`config.mk`:
```
export PLATFORM = ihp-sg13g2
export DESIGN_NAME = dptrain
export DESIGN_NICKNAME = d
export VERILOG_FILES = /design/src/rtl/dptrain.sv
export SDC_FILE = /design/constraint.sdc
export NUM_CORES = 1
export LEC_CHECK = 0
export BUFFER_PORTS_ARGS = -buffer_cell sg13g2_buf_2
export CELL_PAD_IN_SITES_DETAIL_PLACEMENT = 1
export CELL_PAD_IN_SITES_GLOBAL_PLACEMENT = 2
export CORE_MARGIN = 30
export CORE_UTILIZATION = 33
export DETAILED_ROUTE_END_ITERATION = 6
export GPL_TIMING_DRIVEN = 0
export MAX_ROUTING_LAYER = Metal4
export PLACE_DENSITY_LB_ADDON = 0.2
export SLEW_MARGIN = 10
export SYNTH_ARGS = -nofsm -noshare
export SYNTH_HDL_FRONTEND = slang
export SYNTH_SLANG_ARGS = --single-unit
```
`constraint.sdc`:
```
create_clock -name usrclk -period 3.3 [get_ports usrclk]
set_input_delay 0.495 -clock usrclk [delete_from_list [all_inputs] [get_ports usrclk]]
set_output_delay 0.495 -clock usrclk [all_outputs]
set_load 0.02 [all_outputs]
```
`src/rtl/dptrain.sv`:
```
// DisplayPort single-lane link-training sequencer: owns the PHY control word and
// drives clock recovery / channel equalization through DPCD accesses on an AUX master.
module dptrain #(
    parameter int unsigned RST_CYC   = 256,
    parameter int unsigned WAIT_CYC  = 4096,
    parameter int unsigned MAX_TRIES = 5,
    parameter logic [7:0]  LINK_BW   = 8'h0A
) (
    input  logic        usrclk,
    input  logic        reset,
    input  logic        start,
    output logic        phy_reset,
    output logic [1:0]  phy_mode,
    output logic        aux_req,
    output logic        aux_wr,
    output logic [19:0] aux_addr,
    output logic [7:0]  aux_wdata,
    input  logic        aux_ack,
    input  logic        aux_err,
    input  logic [7:0]  aux_rdata,
    output logic        busy,
    output logic        done,
    output logic        fail
);

    typedef enum logic [3:0] {
        S_IDLE, S_PHYRST, S_CFG0, S_CFG1,
        S_CRWR, S_CRWAIT, S_CRRD,
        S_EQWR, S_EQWAIT, S_EQRD,
        S_END, S_FAILWR, S_FAIL, S_RUN
    } state_t;

    localparam logic [15:0] RST_LAST  = (RST_CYC == 0)  ? 16'd0 : 16'(RST_CYC - 1);
    localparam logic [15:0] WAIT_LAST = (WAIT_CYC == 0) ? 16'd0 : 16'(WAIT_CYC - 1);

    state_t      state_q, state_d;
    logic        prst_q, prst_d;
    logic [1:0]  mode_q, mode_d;
    logic        req_q, req_d;
    logic        wr_q, wr_d;
    logic [19:0] addr_q, addr_d;
    logic [7:0]  wdata_q, wdata_d;
    logic [15:0] rst_cnt_q, rst_cnt_d;
    logic [15:0] wait_q, wait_d;
    logic [2:0]  try_q, try_d;
    logic        busy_q, done_q, fail_q;

    logic        acked, in_cr, pass, iss, iss_wr;
    logic [19:0] iss_addr;
    logic [7:0]  iss_data;
    logic [2:0]  try_inc;
    logic        unused_rdata;

    assign unused_rdata = ^aux_rdata[7:3];

    always_comb begin
        state_d   = state_q;
        prst_d    = prst_q;
        mode_d    = mode_q;
        req_d     = req_q;
        wr_d      = wr_q;
        addr_d    = addr_q;
        wdata_d   = wdata_q;
        rst_cnt_d = rst_cnt_q;
        wait_d    = wait_q;
        try_d     = try_q;
        iss       = 1'b0;
        iss_wr    = 1'b1;
        iss_addr  = 20'h00102;
        iss_data  = 8'h00;
        acked     = req_q && aux_ack;
        in_cr     = (state_q == S_CRRD);
        pass      = in_cr ? aux_rdata[0] : (aux_rdata[2:0] == 3'b111);
        try_inc   = (try_q == 3'd7) ? try_q : try_q + 3'd1;

        case (state_q)
            S_IDLE, S_RUN, S_FAIL: begin
                if (start) begin
                    state_d   = S_PHYRST;
                    prst_d    = 1'b1;
                    mode_d    = 2'd0;
                    rst_cnt_d = '0;
                end
            end
            S_PHYRST: begin
                rst_cnt_d = rst_cnt_q + 16'd1;
                if (rst_cnt_q == RST_LAST) begin
                    prst_d  = 1'b0;
                    state_d = S_CFG0;
                end
            end
            S_CFG0, S_CFG1: begin
                iss      = !req_q;
                iss_addr = (state_q == S_CFG0) ? 20'h00100 : 20'h00101;
                iss_data = (state_q == S_CFG0) ? LINK_BW : 8'h81;
                if (acked) begin
                    req_d = 1'b0;
                    if (aux_err)                 state_d = S_FAILWR;
                    else if (state_q == S_CFG0)  state_d = S_CFG1;
                    else begin
                        state_d = S_CRWR;
                        mode_d  = 2'd2;
                        try_d   = '0;
                    end
                end
            end
            // Pattern write: a write error is not fatal, the status reads decide.
            S_CRWR, S_EQWR: begin
                iss      = !req_q;
                iss_data = (state_q == S_CRWR) ? 8'h21 : 8'h22;
                if (acked) begin
                    req_d   = 1'b0;
                    wait_d  = '0;
                    state_d = (state_q == S_CRWR) ? S_CRWAIT : S_EQWAIT;
                end
            end
            S_CRWAIT, S_EQWAIT: begin
                wait_d = wait_q + 16'd1;
                if (wait_q == WAIT_LAST) begin
                    iss      = 1'b1;
                    iss_wr   = 1'b0;
                    iss_addr = 20'h00202;
                    state_d  = (state_q == S_CRWAIT) ? S_CRRD : S_EQRD;
                end
            end
            S_CRRD, S_EQRD: begin
                if (acked) begin
                    req_d = 1'b0;
                    if (!aux_err && pass) begin
                        if (in_cr) begin
                            state_d = S_EQWR;
                            mode_d  = 2'd3;
                            try_d   = '0;
                        end else begin
                            state_d = S_END;
                        end
                    end else begin
                        try_d  = try_inc;
                        wait_d = '0;
                        if (32'(try_inc) >= MAX_TRIES) state_d = S_FAILWR;
                        else state_d = in_cr ? S_CRWAIT : S_EQWAIT;
                    end
                end
            end
            S_END: begin
                iss = !req_q;
                if (acked) begin
                    req_d   = 1'b0;
                    mode_d  = 2'd1;
                    state_d = S_RUN;
                end
            end
            S_FAILWR: begin
                iss = !req_q;
                if (acked) begin
                    req_d   = 1'b0;
                    mode_d  = 2'd0;
                    state_d = S_FAIL;
                end
            end
            default: state_d = S_IDLE;
        endcase

        if (iss) begin
            req_d   = 1'b1;
            wr_d    = iss_wr;
            addr_d  = iss_addr;
            wdata_d = iss_data;
        end
    end

    always_ff @(posedge usrclk) begin
        if (reset) begin
            state_q   <= S_IDLE;
            prst_q    <= 1'b1;
            mode_q    <= 2'd0;
            req_q     <= 1'b0;
            wr_q      <= 1'b0;
            addr_q    <= '0;
            wdata_q   <= '0;
            rst_cnt_q <= '0;
            wait_q    <= '0;
            try_q     <= '0;
            busy_q    <= 1'b0;
            done_q    <= 1'b0;
            fail_q    <= 1'b0;
        end else begin
            state_q   <= state_d;
            prst_q    <= prst_d;
            mode_q    <= mode_d;
            req_q     <= req_d;
            wr_q      <= wr_d;
            addr_q    <= addr_d;
            wdata_q   <= wdata_d;
            rst_cnt_q <= rst_cnt_d;
            wait_q    <= wait_d;
            try_q     <= try_d;
            busy_q    <= !(state_d inside {S_IDLE, S_RUN, S_FAIL});
            done_q    <= (state_d == S_RUN);
            fail_q    <= (state_d == S_FAIL);
        end
    end

    assign phy_reset = prst_q;
    assign phy_mode  = mode_q;
    assign aux_req   = req_q;
    assign aux_wr    = wr_q;
    assign aux_addr  = addr_q;
    assign aux_wdata = wdata_q;
    assign busy      = busy_q;
    assign done      = done_q;
    assign fail      = fail_q;

endmodule

```
# Word-level counts from Yosys, hierarchy flattened

Cells that the tools add are included.

$add $sub $neg: 3
$lt $le $gt $ge: 1
Equality and inequality tests: 32
Multiplexer cells: 58
Reductions and logical operators: 27

Operator list:

| cell                                                                     | number |
|---|---|
| 16-bit two-way mux                                                       | 4 |
| 4-bit two-way mux                                                        | 15 |
| 16-bit one-hot mux with 3 select lines                                   | 1 |
| 16-bit by 1-bit adder with 16-bit output (second input constant)         | 2 |
| 4-bit equality test (second input constant)                              | 8 |
| 16-bit one-hot mux with 2 select lines                                   | 1 |
| 4-bit one-hot mux with 8 select lines                                    | 1 |
| 3-bit two-way mux                                                        | 8 |
| 2-bit inequality test (second input constant)                            | 12 |
| 2-bit two-way mux                                                        | 10 |
| 10-bit one-hot mux with 2 select lines                                   | 1 |
| 16-bit by 12-bit equality test with 1-bit output (second input constant) | 1 |
| 16-bit by 8-bit equality test with 1-bit output (second input constant)  | 1 |
| 4-bit by 3-bit equality test with 1-bit output (second input constant)   | 4 |
| 8-bit one-hot mux with 2 select lines                                    | 1 |
| 1-bit two-way mux                                                        | 10 |
| 10-bit two-way mux                                                       | 1 |
| 2-bit one-hot mux with 5 select lines                                    | 1 |
| 10-bit AND reduction                                                     | 1 |
| 4-bit by 2-bit equality test with 1-bit output (second input constant)   | 2 |
| 4-bit zero test                                                          | 2 |
| 8-bit two-way mux                                                        | 1 |
| 2-bit nonzero test                                                       | 4 |
| 2-bit OR reduction                                                       | 4 |
| other kinds (18)                                                         | 25 |

Bits in registers: 75
Input bits: 13
Output and inout port bits: 36
Word-level logic and storage cells: 134

# Longest topological paths before layout

Gate-level depths: netlist (run 1).

Depth after elaboration: 10
Depth in mapped cells: 10

# Worst setup path after synthesis (run 1)

No wires, ideal clock.

Path kind: in2reg
From: input aux_ack
To: register wait_q[15]
Setup time: 0.123 ns
Arrival: 1.378 ns
Slack: 1.799 ns
Cell stages on the path: 7
Cells stage by stage: and2_1 -> buf_1 -> a22oi_1 -> buf_4 -> nor4_2 -> nand4_1 -> a21oi_2

Longest elaborated chain between the ends: 3
Elaborated cells on any way between the ends: 4
Classes of those cells: eq/ne (2); reduce/logical (2)

RTL lines:

| item                            | RTL line | text |
|---|---|---|
| start, declared                 | 18       | `input logic aux_ack,` |
| 1-bit logical AND *             | 71       | `acked = req_q && aux_ack;` |
| 2-bit inequality test (no line) | -        |  |
| 4-bit AND reduction (no line) * | -        |  |
| end signal, assigned            | 196      | `wait_q <= wait_d;` |
| end, declared                   | 44       | `logic [15:0] wait_q, wait_d;` |

Every way passes the cells marked *; elsewhere a longest branch is shown, timed or not.
A chain may end at the register's enable or synchronous reset.

# Worst setup path after layout (run 1)

From: register state_q[2]
To: register rst_cnt_q[6]

Longest elaborated chain between the ends: 4
Elaborated cells on any way between the ends: 9
Classes of those cells: eq/ne (4); mux (1); reduce/logical (4)

RTL lines:

| item                                                                  | RTL line | text |
|---|---|---|
| start, declared                                                       | 36       | `state_t state_q, state_d;` |
| start signal, assigned                                                | 188      | `state_q <= state_d;` |
| 4-bit equality test or 4-bit zero test (tied branches)                | 76       | `case (state_q)` |
| 3-bit OR reduction                                                    | 76       |  |
| 2-bit inequality test (no line) or 2-bit nonzero test (tied branches) | -        |  |
| 2-bit AND reduction (no line)                                         | -        |  |
| end signal, assigned                                                  | 195      | `rst_cnt_q <= rst_cnt_d;` |
| end, declared                                                         | 43       | `logic [15:0] rst_cnt_q, rst_cnt_d;` |

Several ways; a longest one is shown, not always the timed one.

==> results of run 1 <==
how the worst min path moves through the flow:
stage                         start   endpoint  slack, ps  depth (start not counted)
after CTS                 wait_q[8]  wait_q[8]        300                          2
after global placement    wait_q[8]  wait_q[8]        280                          2
after global routing      wait_q[8]  wait_q[8]        320                          2
final                     wait_q[8]  wait_q[8]        300                          2
after detailed placement  wait_q[8]  wait_q[8]        290                          2
after floorplan           wait_q[8]  wait_q[8]        260                          2
metal layers:
layer	wire [microns]	vias up
Metal5	0	-
Metal4	163	0
Metal3	5230	29
Metal2	7070	1196
Metal1	-	1507
through the flow:
step / hold WS [ps] / cells / instance area (sq um) / total power [uW] / setup slack [ps]
after floorplan: 265 / 456 / 6460 / 952 / 1800
after global placement: 283 / 480 / 6680 / 969 / 1460
after detailed placement: 287 / 494 / 6780 / 971 / 1270
after CTS: 304 / 505 / 6920 / 1230 / 1400
after global routing: 319 / 505 / 6920 / 1260 / 1230
final: 295 / 505 / 6920 / 1210 / 1440
cells in the final DEF, fill, tap and decap left out:
cell	n
dfrbpq_1	54
tiehi	54
buf_1	40
nor2_1	39
buf_2	28
nand2_1	26
a21oi_1	24
inv_1	19
tielo	19
nor3_1	17
nand3_1	16
o21ai_1	16
and2_1	14
buf_4	13
xor2_1	13
xnor2_1	12
nor2_2	11
a21o_1	11
nand2b_1	11
nand4_1	9
nor2b_1	7
nor4_1	7
a22oi_1	6
mux2_1	6
and4_1	5
a221oi_1	5
nand3b_1	4
or2_1	3
nor2b_2	3
nor3_2	3
buf_8	2
nor4_2	2
and3_1	2
or4_1	1
buf_16	1
a21oi_2	1
or3_1	1
cell families after synthesis:
logic type,count (synthesis),synth area share (%)
and+or+nand+nor,181,28.4
AOI/OAI and AO/OA,63,11.0
DFF,54,44.5
other,2,0.244
buffers and inverters,54,7.88
xor gates and xnor gates,25,6.11
muxes,6,1.83
worst max-delay path: stages (launching register included):
cell      delay [ps]
dfrbpq_1         210
buf_4             90
buf_1            150
nor2_2           210
a22oi_1          220
nor2_1           240
a21o_1           160
buf_2            120
buf_2            100
buf_1            160
nor2_1            70
cell type report:
class	instances	area, sq um
multi-input combinational	275	2820
sequential	54	2650
tie	73	530
clock inverter	2	10.9
timing repair buffer	38	319
fill	1319	10800
buffer	37	376
clock buffer	9	131
inverter	17	92.5
registers in the layout (all words and copies together) (netlist names):
signal and flops:
rst_cnt_q 16, fail 1, aux_addr 3, busy 1
state_q 4, wait_q 16, try_q 3, done 1
phy_reset 1, aux_req 1, aux_wdata 4, aux_wr 1
phy_mode 2
power by group:
group / switching (uW) / internal [uW]
Clock: 147 / 103
Combinational: 48.9 / 25.1
Sequential: 2.03 / 884
==> qor.csv, run 1 <==
stage,metric,value,unit
run_status,outcome,completed,
timing,Final Cycle Share,56.3,%
clock_tree,Clock Tree Buf Depth,2,
clock_tree,Post-CTS Hold Fix Bufs,0,
drt,Detail Route Antenna Nets,0,
logic_synthesis,cell taking the most area after synthesis,dfrbpq_1,
logic_synthesis,synth top area cells,"dfrbpq_1 45%, nor2_1 4.8%, a21oi_1 3.7%",
logic_synthesis,Synth Flop Type,dfrbpq_1,
worst_setup_path,path depth of the worst reg2reg path,10,
global_routing,GRT Total Usage,6.42,%
timing,relative slew slack,82.8,%
global_routing,initial antenna violation count,0,
drt,Via-to-Cell Ratio,5.41,
timing,Least-Margin Pin Slew,431,ps
floorplan,area of the core,17700,sq um
global_routing,GR Layer Usage Metal2,12.2,%
timing,RSZ-0062 raised after global routing,no,
timing,Fmax,538,MHz
logic_synthesis,"Seq/Total Area, Yosys",44.5,%
worst_setup_path,R2R setup slack,1440,ps
placed_design,DPL Wire Length,10100,microns
global_routing,largest net degree at the start of global routing,9,
timing,Setup TNS,0,ps
clock_tree,Sink Count,54,
logic_synthesis,Synth Warn #,1,
drt,total via count in the routed design,2732,
drt,DRT Wirelength,12500,microns
logic_synthesis,synthesized area,5940,sq um
logic_synthesis,Synth cell types,37,
floorplan,die height,194,microns
floorplan,# Taps,0,
min_path,Worst Hold Class,reg -> reg,
floorplan,Die Area,37700,sq um
clock_tree,clock root buffer,buf_4,
timing,Fin. Hold Viols,0,
logic_synthesis,list of most frequent post-synthesis cells,"54 x dfrbpq_1, 39 x nor2_1, 26 x buf_1, 26 x nand2_1, 24 x a21oi_1",
global_routing,GRT overflow,0,
final_layout,share of cells above drive strength 1,12.7,%
worst_setup_path,Worst setup EP type,register,
pwr,Power Dens Cells,175,nW/um^2
final_layout,NumNets Final,518,
global_routing,Metal3 usage,6.95,%
global_routing,busiest grt layer,Metal2,
clock_tree,Worst-Skew Late Latency,240,ps
clock_tree,post_cts resized,0,
drt,wire per inst,24.7,microns
global_routing,vias in the first global route,3045,
clock_tree,Post-CTS Setup Bufs,0,
floorplan,Cell Rows,35,
job,max cap viols,0,
clock_tree,htree depth,3,
clock_tree,Clock transition at path regs,50,ps
worst_setup_path,crit path DAT,1980,ps
pwr,Leakage,0.647,uW
timing,Final Max Tran Viols,0,
final_layout,Ant. Diodes,0,
clock_tree,CTS buffer count,9,
placed_design,Final Wtd Congestion,0.629,
logic_synthesis,Mapped Avg Cell Area,15.4,sq um
global_routing,first-pass GRT wire length,19800,microns
timing,skew final,8.42,ps
drt,Pre-antenna DRT Iters,6,
timing,final setup violation count,0,
final_layout,layout overhead on the synthesized area,16.4,%
pwr,VDD IR max,3.02,mV
logic_synthesis,Mapped Cells,385,
drt,DR iter-0 viols,145,
logic_synthesis,Synth top area share,44.5,%
logic_synthesis,top-count cell post-synth,dfrbpq_1,
floorplan,initial core utilization,33.5,%
timing,clock period minus worst slack,1860,ps
placed_design,port bufs,24,
floorplan,Die X-Extent,194,microns
clock_tree,CTS tree,built,
worst_setup_path,crit path launch,state_q[2],
logic_synthesis,synthesized flop and latch total,54,
worst_setup_path,"Worst Path Class, Setup",reg -> reg,
worst_setup_path,Worst EP required,3420,ps
final_layout,"Core Util, Final",39.1,%
worst_setup_path,Worst Path Max Fanout,8,
timing,max-fanout violation count,0,
worst_setup_path,Worst Setup EP,rst_cnt_q[6],
floorplan,io pins,49,
worst_setup_path,reg-to-reg endpoint,rst_cnt_q[6],
drt,DRC Markers,0,
worst_setup_path,CP Launch Type,register,
worst_setup_path,R2R Path Start,state_q[2],
global_routing,Global Route Metal4 Usage,0,%
Power figures use the tool's default switching activity.
==> run 2, diff against run 1 <==
Clock period 3.3 ns to 1.7 ns, I/O delays scaled along.
==> qor.csv, run 2 (same netlist as run 1, synthesis figures left out) <==
stage,metric,value,unit,change
run_status,outcome,completed,,unchanged
floorplan,Die Area,37700,sq um,unchanged
pwr,Leakage,0.635,uW,was 0.647 uW
worst_setup_path,Worst EP required,1820,ps,was 3420 ps
clock_tree,Post-CTS Hold Fix Bufs,0,,unchanged
drt,DRT Wirelength,12700,microns,was 12500 microns
global_routing,vias in the first global route,3090,,was 3045
drt,wire per inst,24.3,microns,was 24.7 microns
pwr,Power Dens Cells,330,nW/um^2,was 175 nW/um^2
worst_setup_path,CP Launch Type,register,,unchanged
drt,Detail Route Antenna Nets,0,,unchanged
clock_tree,CTS tree,built,,unchanged
drt,total via count in the routed design,2804,,was 2732
drt,wl on Metal2,7330,microns,was 7070 microns
pwr,"Power, Total",2360,uW,was 1210 uW
timing,Final Max Tran Viols,0,,unchanged
clock_tree,Clock Tree Buf Depth,2,,unchanged
floorplan,Die X-Extent,194,microns,unchanged
clock_tree,Worst-Skew Late Latency,240,ps,about the same
clock_tree,CTS buffer count,9,,unchanged
drt,wire length on Metal4,108,microns,was 163 microns
placed_design,DPL Wire Length,10100,microns,unchanged
drt,Metal3 routed WL,5270,microns,was 5230 microns
pwr,VDD IR max,7.40,mV,was 3.02 mV
global_routing,largest net degree at the start of global routing,9,,unchanged
timing,Fmax,625,MHz,was 538 MHz
clock_tree,clock root buffer,buf_4,,unchanged
drt,Via-to-Cell Ratio,5.35,,was 5.41
worst_setup_path,Worst setup EP type,register,,unchanged
clock_tree,Clock transition at path regs,50,ps,about the same
timing,Final Cycle Share,94.1,%,was 56.3%
global_routing,initial antenna violation count,0,,unchanged
drt,DR iter-0 viols,145,,unchanged
global_routing,GRT overflow,0,,unchanged
final_layout,Top Registers,"rst_cnt_q x16, wait_q x16",,unchanged
clock_tree,Sink Count,54,,unchanged
floorplan,area of the core,17700,sq um,unchanged
floorplan,io pins,49,,unchanged
worst_setup_path,"Worst Path Class, Setup",reg -> reg,,unchanged
timing,WHS,297,ps,was 295 ps
placed_design,Final Wtd Congestion,0.629,,unchanged
min_path,Worst Hold Class,in -> reg,,was reg -> reg
floorplan,# Taps,0,,unchanged
worst_setup_path,Worst Path Max Fanout,8,,unchanged
drt,Pre-antenna DRT Iters,4,,was 6
placed_design,port bufs,24,,unchanged
timing,clock period minus worst slack,1600,ps,was 1860 ps
placed_design,placed cell areas,6780,sq um,unchanged
timing,final setup violation count,0,,unchanged
floorplan,initial core utilization,33.5,%,unchanged
timing,Least-Margin Pin Slew,327,ps,was 431 ps
drt,DRC Markers,0,,unchanged
timing,Fin. Hold Viols,0,,unchanged
final_layout,layout overhead on the synthesized area,20.0,%,was 16.4%
timing,relative slew slack,87.0,%,was 82.8%
timing,skew final,7.02,ps,was 8.42 ps
global_routing,first-pass GRT wire length,20100,microns,was 19800 microns
final_layout,most frequent cells in the layout,"54 x dfrbpq_1, 54 x tiehi, 46 x buf_1, 39 x buf_2, 38 x nor2_1",,"was 54 x dfrbpq_1, 54 x tiehi, 40 x buf_1, 39 x nor2_1, 28 x buf_2"
clock_tree,htree depth,3,,unchanged
drt,Max Used Layer,Metal4,,unchanged
final_layout,NumNets Final,537,,was 518
floorplan,die height,194,microns,unchanged
timing,max-fanout violation count,0,,unchanged
global_routing,GRT Total Usage,6.50,%,was 6.42%
final_layout,Ant. Diodes,0,,unchanged
final_layout,# fillers,1315,,was 1319
job,max cap viols,0,,unchanged
final_layout,design area,7130,sq um,was 6920 sq um
floorplan,Cell Rows,35,,unchanged
final_layout,share of cells above drive strength 1,15.8,%,was 12.7%
worst_setup_path,crit path DAT,1720,ps,was 1980 ps
run 2: cell count changes in the layout (fill, tap and decap cells not counted), moves of 2 or more:
cell    change
buf_1       +6
buf_2      +11
buf_4       +2
nor4_1      -2
nor4_2      +2
run 2: path summary, 6_finish.rpt:
kind	startpoint	end	slack (ps)	depth (start not counted)
setup / recovery	state_q[3]	wait_q[15]	100	12
hold / removal	aux_ack	aux_req	300	4
setup reg to reg	state_q[3]	wait_q[15]	100	12
hold reg to reg	wait_q[8]	wait_q[8]	300	2
run 2: per-stage QoR:
stage               setup slack, ps  instances  utilization, %  setup TNS, ps
floorplan                       402        456               -              0
global placement               81.3        480            37.7              0
detailed placement             -181        494            38.3          -2760
CTS                            14.1        513            39.5              0
global route                  -5.23        524            40.3          -17.7
finish                          100        524            40.3              0
run 2: what timing repair did:
item / in CTS / in global routing
endpoints found under the setup margin: 26 / 39
setup buffers: 8 / 11
pin swaps: 4 / 7
resized for setup: 4 / 11
run 2: routing by layer:
layer	track usage [%]	up-vias
Metal2	12.4	1241
Metal1	-	1544
Metal4	0	0
Metal3	6.95	19
Metal5	-	-
run 2: area by class of cell:
cell class	count	area [sq um]	share of cell area, %
clock inverter	2	10.9	0.153
multi-input combinational	275	2860	40.0
inverter	17	92.5	1.30
sequential	54	2650	37.1
tie	73	530	7.43
buffer	37	376	5.27
timing repair buffer	57	492	6.89
clock buffer	9	131	1.83
run 2: worst max-delay path, stage by stage (launching register included):
cell and delay (ps):
dfrbpq_1 200, buf_8 80, buf_2 110, nor2b_2 140
buf_1 110, a22oi_1 90, nor3_2 160, nor2_2 70
a21o_1 120, buf_4 100, buf_16 80, buf_2 140
a21oi_2 70
run 2: power by group:
| group | switching [uW] | internal [uW] |
|---|---|---|
| Clock | 286 | 199 |
| Combinational | 97.2 | 53.7 |
| Sequential | 3.95 | 1720 |
